## src/rtl/burst_req_sequencer.sv

```systemverilog
// burst_req_sequencer: buffers burst requests in a FIFO and issues
// BURST_LEN-cycle burst_en pulses, each followed by a guaranteed low gap.
// Ports: clk, rst (sync, active-high), req_valid/req_ready/req_addr in,
//        burst_en, addr_out, beat_cnt, burst_done, busy out.
// Option: define BURST_ADDR_ALIGN_EN to align burst starts to BURST_LEN.
module burst_req_sequencer #(
   parameter int ADDR_WIDTH = 16,
   parameter int BURST_LEN  = 8,
   parameter int FIFO_DEPTH = 4,
   parameter int GAP_CYCLES = 2
) (
   input  logic                  clk,
   input  logic                  rst,
   input  logic                  req_valid,
   output logic                  req_ready,
   input  logic [ADDR_WIDTH-1:0] req_addr,
   output logic                  burst_en,
   output logic [ADDR_WIDTH-1:0] addr_out,
   output logic [3:0]            beat_cnt,
   output logic                  burst_done,
   output logic                  busy
);

   localparam int PW = (FIFO_DEPTH > 1) ? $clog2(FIFO_DEPTH) : 1;
   localparam int CW = PW + 1;
   localparam int GW = (GAP_CYCLES > 1) ? $clog2(GAP_CYCLES) : 1;

   localparam logic [3:0]    LAST_BEAT = 4'(BURST_LEN - 1);
   localparam logic [GW-1:0] GAP_LOAD  = GW'(GAP_CYCLES - 1);
   localparam logic [CW-1:0] FULL_CNT  = CW'(FIFO_DEPTH);

   typedef enum logic [1:0] {
      IDLE,
      BURST,
      GAP
   } state_t;

   logic [ADDR_WIDTH-1:0] mem [FIFO_DEPTH];
   logic [PW-1:0]         wr_ptr;
   logic [PW-1:0]         rd_ptr;
   logic [CW-1:0]         count;
   logic                  push;
   logic                  pop;
   logic [ADDR_WIDTH-1:0] head_addr;
   logic [ADDR_WIDTH-1:0] load_addr;

   state_t                state_q, state_d;
   logic                  burst_en_q, burst_en_d;
   logic [ADDR_WIDTH-1:0] addr_q, addr_d;
   logic [3:0]            beat_q, beat_d;
   logic [GW-1:0]         gap_q, gap_d;

   // Ready comes only from registered occupancy, never from req_valid.
   assign req_ready = (count != FULL_CNT);
   assign push      = req_valid && req_ready;
   assign head_addr = mem[rd_ptr];

`ifdef BURST_ADDR_ALIGN_EN
   localparam logic [ADDR_WIDTH-1:0] ALIGN_MASK =
      ~ADDR_WIDTH'(BURST_LEN - 1);
   assign load_addr = head_addr & ALIGN_MASK;
`else
   assign load_addr = head_addr;
`endif

   // Storage is not reset; pointers and count define validity.
   always_ff @(posedge clk) begin
      if (push) begin
         mem[wr_ptr] <= req_addr;
      end
   end

   always_ff @(posedge clk) begin
      if (rst) begin
         wr_ptr <= '0;
         rd_ptr <= '0;
         count  <= '0;
      end else begin
         if (push) begin
            wr_ptr <= wr_ptr + 1'b1;
         end
         if (pop) begin
            rd_ptr <= rd_ptr + 1'b1;
         end
         case ({push, pop})
            2'b10:   count <= count + 1'b1;
            2'b01:   count <= count - 1'b1;
            default: count <= count;
         endcase
      end
   end

   always_ff @(posedge clk) begin
      if (rst) begin
         state_q    <= IDLE;
         burst_en_q <= 1'b0;
         addr_q     <= '0;
         beat_q     <= '0;
         gap_q      <= '0;
      end else begin
         state_q    <= state_d;
         burst_en_q <= burst_en_d;
         addr_q     <= addr_d;
         beat_q     <= beat_d;
         gap_q      <= gap_d;
      end
   end

   always_comb begin
      state_d    = state_q;
      burst_en_d = burst_en_q;
      addr_d     = addr_q;
      beat_d     = beat_q;
      gap_d      = gap_q;
      pop        = 1'b0;
      case (state_q)
         IDLE: begin
            if (count != '0) begin
               pop        = 1'b1;
               addr_d     = load_addr;
               burst_en_d = 1'b1;
               beat_d     = '0;
               state_d    = BURST;
            end
         end
         BURST: begin
            if (beat_q == LAST_BEAT) begin
               burst_en_d = 1'b0;
               gap_d      = GAP_LOAD;
               state_d    = GAP;
            end else begin
               beat_d = beat_q + 1'b1;
            end
         end
         GAP: begin
            // Counts GAP_CYCLES cycles down to zero, then back to IDLE.
            if (gap_q == '0) begin
               state_d = IDLE;
            end else begin
               gap_d = gap_q - 1'b1;
            end
         end
         default: begin
            state_d = IDLE;
         end
      endcase
   end

   assign burst_en   = burst_en_q;
   assign addr_out   = addr_q;
   assign beat_cnt   = beat_q;
   assign burst_done = (state_q == BURST) && (beat_q == LAST_BEAT);
   assign busy       = (state_q != IDLE) || (count != '0);

endmodule
```

## config.mk

```make
export PLATFORM = ihp-sg13g2
export DESIGN_NAME = burst_req_sequencer
export DESIGN_NICKNAME = d
export VERILOG_FILES = /design/src/rtl/burst_req_sequencer.sv
export SDC_FILE = /design/constraint.sdc
export NUM_CORES = 1
export LEC_CHECK = 0
export BUFFER_PORTS_ARGS = -buffer_cell sg13g2_buf_2
export CAP_MARGIN = 20
export CORE_MARGIN = 25
export CORE_UTILIZATION = 60
export CTS_BUF_LIST = sg13g2_buf_4 sg13g2_buf_8 sg13g2_buf_16
export CTS_CLUSTER_SIZE = 5
export DETAILED_ROUTE_END_ITERATION = 16
export PLACE_DENSITY = 0.84
export REMOVE_ABC_BUFFERS = 1
export SYNTH_ARGS = -nofsm -noshare
export SYNTH_HDL_FRONTEND = slang
export SYNTH_SLANG_ARGS = --single-unit
export TNS_END_PERCENT = 1
```

## constraint.sdc

```tcl
create_clock -name clk -period 2.05 [get_ports clk]
set_clock_uncertainty 0.1 [all_clocks]
set_input_delay 0.3075 -clock clk [delete_from_list [all_inputs] [get_ports clk]]
set_output_delay 0.3075 -clock clk [all_outputs]
set_load 0.01 [all_outputs]
```

Word level (Yosys, flattened, before mapping)
Memories as Yosys holds them, arrays and structs flattened. A register that Yosys moved wholly into a read port is not among the register bits. Index checks and enable logic that the tools add are counted.

Add/subtract/negate cells: 6. Equal/unequal tests: 10. Multiplexer cells: 18. Reduce and logical (&&, ||, !) cells: 14.

Operators by type and width (count): 3-bit AND reduction (3); 1-bit two-way mux (8); 4-bit two-way mux (2); 2-bit inequality test (second input constant) (4); 4-bit one-hot mux with 2 select lines (1); 2-bit nonzero test (4); 2-bit two-way mux (3); 2-bit one-hot mux with 3 select lines (1); 3-bit one-hot mux with 2 select lines (1); 2-bit by 1-bit adder with 2-bit output (second input constant) (2); 4-bit by 1-bit adder with 4-bit output (second input constant) (1); 2-bit by 1-bit equality test with 1-bit output (second input constant) (2); 2-bit equality test (second input constant) (2); 4-bit by 3-bit equality test with 1-bit output (second input constant) (1); 1-bit one-hot mux with 2 select lines (2); 2-bit AND reduction (2); 3-bit by 1-bit adder with 3-bit output (second input constant) (1); 3-bit inequality test (second input constant) (1); 3-bit nonzero test (1); 3-bit by 1-bit subtractor with 3-bit output (second input constant) (1); 1-bit logical AND (2); 2-bit zero test (1); 1-bit logical OR (1); 1-bit subtractor (second input constant) (1).

Flip-flop bits (word level): 15. Memory bits (writable): 64. Bits of input ports: 19. Memories kept: 1.

Memory list: mem (depth 4, width 16, read ports 1, clocked after memory_dff 1, write ports 1, line 38) `logic [ADDR_WIDTH-1:0] mem [FIFO_DEPTH];`.

Longest topological paths before layout
Word-level depth: 5. Depth in mapped cells: 6. Mapped depth without buffers: 4.

Least setup slack after synthesis
Ideal clock, no wire load.

Path type: input port to flip-flop. Start point: input port req_valid. End point: memory mem[3][10]. Setup time: 0.122 ns. Data arrival time: 0.931 ns. Required time: 1.828 ns. Path slack: 0.897 ns. Stages on the path: 6. Buffers on the path: 2. Cell sequence: inv_1 -> a21oi_2 -> and3_1 -> buf_8 -> buf_8 -> mux2_1.

Longest elaborated chain between the ends: 3.

Ends and longest elaborated chain: start, declared (line 14) `input logic req_valid,`; 1-bit logical AND (line 55) `assign push = req_valid && req_ready;`; 1-bit two-way mux (line 68) `if (push) begin`; 1-bit two-way mux (not written as such) (line 69) `mem[wr_ptr] <= req_addr;`; end, declared (line 38).

No other way between the ends.

Final worst setup path
Start point: register state_q[0]. End point: output port burst_done.

Longest elaborated chain between the ends: 2.

Ends and longest elaborated chain: start, declared (line 47) `state_t state_q, state_d;`; start signal, assigned (line 101) `state_q <= state_d;`; 2-bit by 1-bit equality test with 1-bit output (line 152) `assign burst_done = (state_q == BURST) && (beat_q == LAST_BEAT);`; 1-bit logical AND (line 152); end, declared (line 20) `output logic burst_done,`.

No other way between the ends.

==> impl_metrics.json <==
{
  "die_h_um": 164,
  "taps": 0,
  "dp_hpwl_um": 9180,
  "nets": 496,
  "route.detailed.drc": 0,
  "h-tree-depth": 4,
  "leakagePower_nw": 247,
  "core_sq_mm": 0.0125,
  "worstHoldStart": "req_valid",
  "routabilityCongestion": 0.504,
  "status": "complete, but fails checks",
  "io_buffers": 42,
  "drtIter0Drc": 96,
  "clock_sink_count": 95,
  "grt-ovfl-total": 0,
  "cts_tree": "done",
  "synth_area_leaders": "dfrbpq_1 (59%), mux2_1 (16%), mux4_1 (7.8%)",
  "worstSetupStartpointType": "register",
  "path_clk_slew_ns": 0.04,
  "hold_end": "count[0]",
  "regToRegSetupSlack_ns": 0.67,
  "synth_cells": 301,
  "rr_worst_depth": 5,
  "worst_pin_slew_ns": 0.327,
  "grt_pass1_wl_um": 20100,
  "viasPerCell": 5.67,
  "dpl_cell_area_sq_mm": 0.00877,
  "drv_fanout": 1,
  "ir_worst_vdd_mv": 4.58,
  "fillers": 463,
  "p_total_mw": 5.67,
  "regArea_sq_mm": 0.00465,
  "clock_path_buffers": 2,
  "yosysWarnings": 1,
  "antenna_cells": 0,
  "die_w_um": 164,
  "final_cell_area_sq_mm": 0.00979,
  "power.density_mw_per_mm2": 579,
  "violations": "fanout limit",
  "drive_gt1_share_pct": 14.3,
  "fmax_mhz": 581,
  "period_share_pct": 84.0,
  "dr.pass1.iters": 4,
  "initial_core_util_pct": 62.8,
  "hold-worst-slack_ns": 0.0471,
  "stdcell_count": 476,
  "multi_input_area_sq_mm": 0.00287,
  "antenna_found_initial": 0,
  "slew_violations": 0,
  "final_hold_viol_count": 0,
  "rsz0062_at_grt": "false",
  "yosysUniqueCellTypes": 30,
  "die-area_sq_mm": 0.0270,
  "syn_area_sq_mm": 0.00784,
  "endpoint_kind": "output port",
  "relSlewSlack_pct": 87.0,
  "critPathMaxFanout": 6,
  "whs_path_depth": 4,
  "avgSynthCellArea_sq_um": 26.0,
  "place_inst": 441,
  "ant_nets": 0,
  "cts_root_buf": "buf_4",
  "min_period_ns": 1.72,
  "synth_top_area_cell": "dfrbpq_1",
  "wirelength_um": 12700,
  "path_class": "register to output port",
  "yosysTopAreaCellShare_pct": 59.4,
  "vias": 2698,
  "first_global_vias": 2940,
  "synth_seq_area_share_pct": 59.4,
  "ioPinCount": 43,
  "num_rows": 29,
  "grtUsageTotal_pct": 6.77,
  "required_ns": 1.64,
  "hp-class": "input port to register",
  "area_growth_pct": 25.0,
  "r2r-end": "mem[2][15]",
  "grt_max_degree": 17,
  "wl_per_cell_um": 26.8,
  "r2r_start": "count[1]",
  "yosys_register_bits": 95,
  "setup-tns-final_ns": 0,
  "arrival_ns": 1.31,
  "numCtsBuffers": 17,
  "ctsResizeCount": 0,
  "setup_viol": 0,
  "clock_latency_ns": 0.46,
  "maxCapViolCount": 0
}
cells in the final DEF (no fill, tap or decap), drive strengths merged, types with 3 or more instances in the layout:
| cell type | netlist | final |
|---|---|---|
| nand3 | 5 | 5 |
| dlygate4sd3 | 0 | 17 |
| inv | 4 | 5 |
| a21oi | 12 | 12 |
| mux4 | 16 | 16 |
| nand3b | 9 | 9 |
| o21ai | 7 | 7 |
| nor2 | 12 | 12 |
| nand2b | 3 | 3 |
| and2 | 16 | 16 |
| nand2 | 6 | 6 |
| buf | 17 | 80 |
| a21o | 17 | 17 |
| mux2 | 67 | 67 |
| tiehi | 1 | 95 |
| dfrbpq | 95 | 95 |
cells by family (layout without fill, tap and decap cells):
group,Yosys count,after routing,share of synthesized area [%]
buf+inv,21,102,3.89
xor+xnor,4,4,0.741
other cells,1,95,0.0926
simple gates,60,60,7.36
mux,83,83,23.3
compound gates,37,37,5.23
flops,95,95,59.4
worst max-delay path, cell delays in order (launching register included):
cell	delay, ns
dfrbpq_1	0.22
nor2b_1	0.26
nand3b_1	0.22
inv_1	0.06
buf_2	0.09
state kept, by name, indices dropped and copies added, names as in the netlist:
name      cells
gap_q         1
rd_ptr        2
mem          64
wr_ptr        2
burst_en      1
count         3
beat_cnt      4
state_q       2
addr_out     16
worst max path at each step:
stage,start,end,slack (ns),cells after the start
floorplan,req_valid,mem[2][0],0.56,4
global placement,req_valid,mem[2][4],0.60,6
detailed placement,req_valid,mem[2][5],0.58,6
CTS,state_q[0],burst_done,0.31,4
global route,state_q[0],burst_done,0.18,4
finish,state_q[0],burst_done,0.33,4
final cells by class:
cell class              instances  area share (%)
multi-input cells             184            29.3
inverters                       4           0.222
tie cells                      95            7.04
clock inverters                 1          0.0556
clock buffers                  17            7.56
repair buffers                 80            8.30
flip-flops and latches         95            47.5
power breakdown:
group	switching, mW	total [mW]	internal [mW]
Clock	0.534	1.73	1.19
Combinational	0.240	0.664	0.424
Sequential	0.177	3.28	3.10
per-layer routing:
metal | GRT usage (%) | routed length, um | part of all wire, %
Metal2 | 17.2 | 7220 | 57
Metal4 | 0.0509 | 154 | 1.2
Metal5 | 0 | 0 | 0
Metal3 | 10.5 | 5360 | 42
cells in the mapped netlist (all sizes together):
library cell and count:
and2 16, buf 17, a21o 17, inv 4, xor2 2, nand2 6, dfrbpq 95, nand2b 3
a22oi 1, nor3 1, nor4 1, a21oi 12, o21ai 7, and3 2, xnor2 2, nor2b 2
mux4 16, nand3b 9, nand3 5, or3 1, or2 2, nor2 12, tiehi 1, mux2 67
what timing repair did:
action | CTS | global route
hold buffers | 17 | 0
endpoints found under the hold margin | 67 | 0
setup buffers | 0 | 0
per-stage QoR:
step / util [%] / setup slack (ns)
2_1_floorplan: - / 0.558
3_3_place_gp: 70.3 / 0.599
3_5_place_dp: 70.3 / 0.580
4_1_cts: 78.5 / 0.307
5_1_grt: 78.5 / 0.180
6_report: 78.5 / 0.328
(Power assumes the default switching activity.)
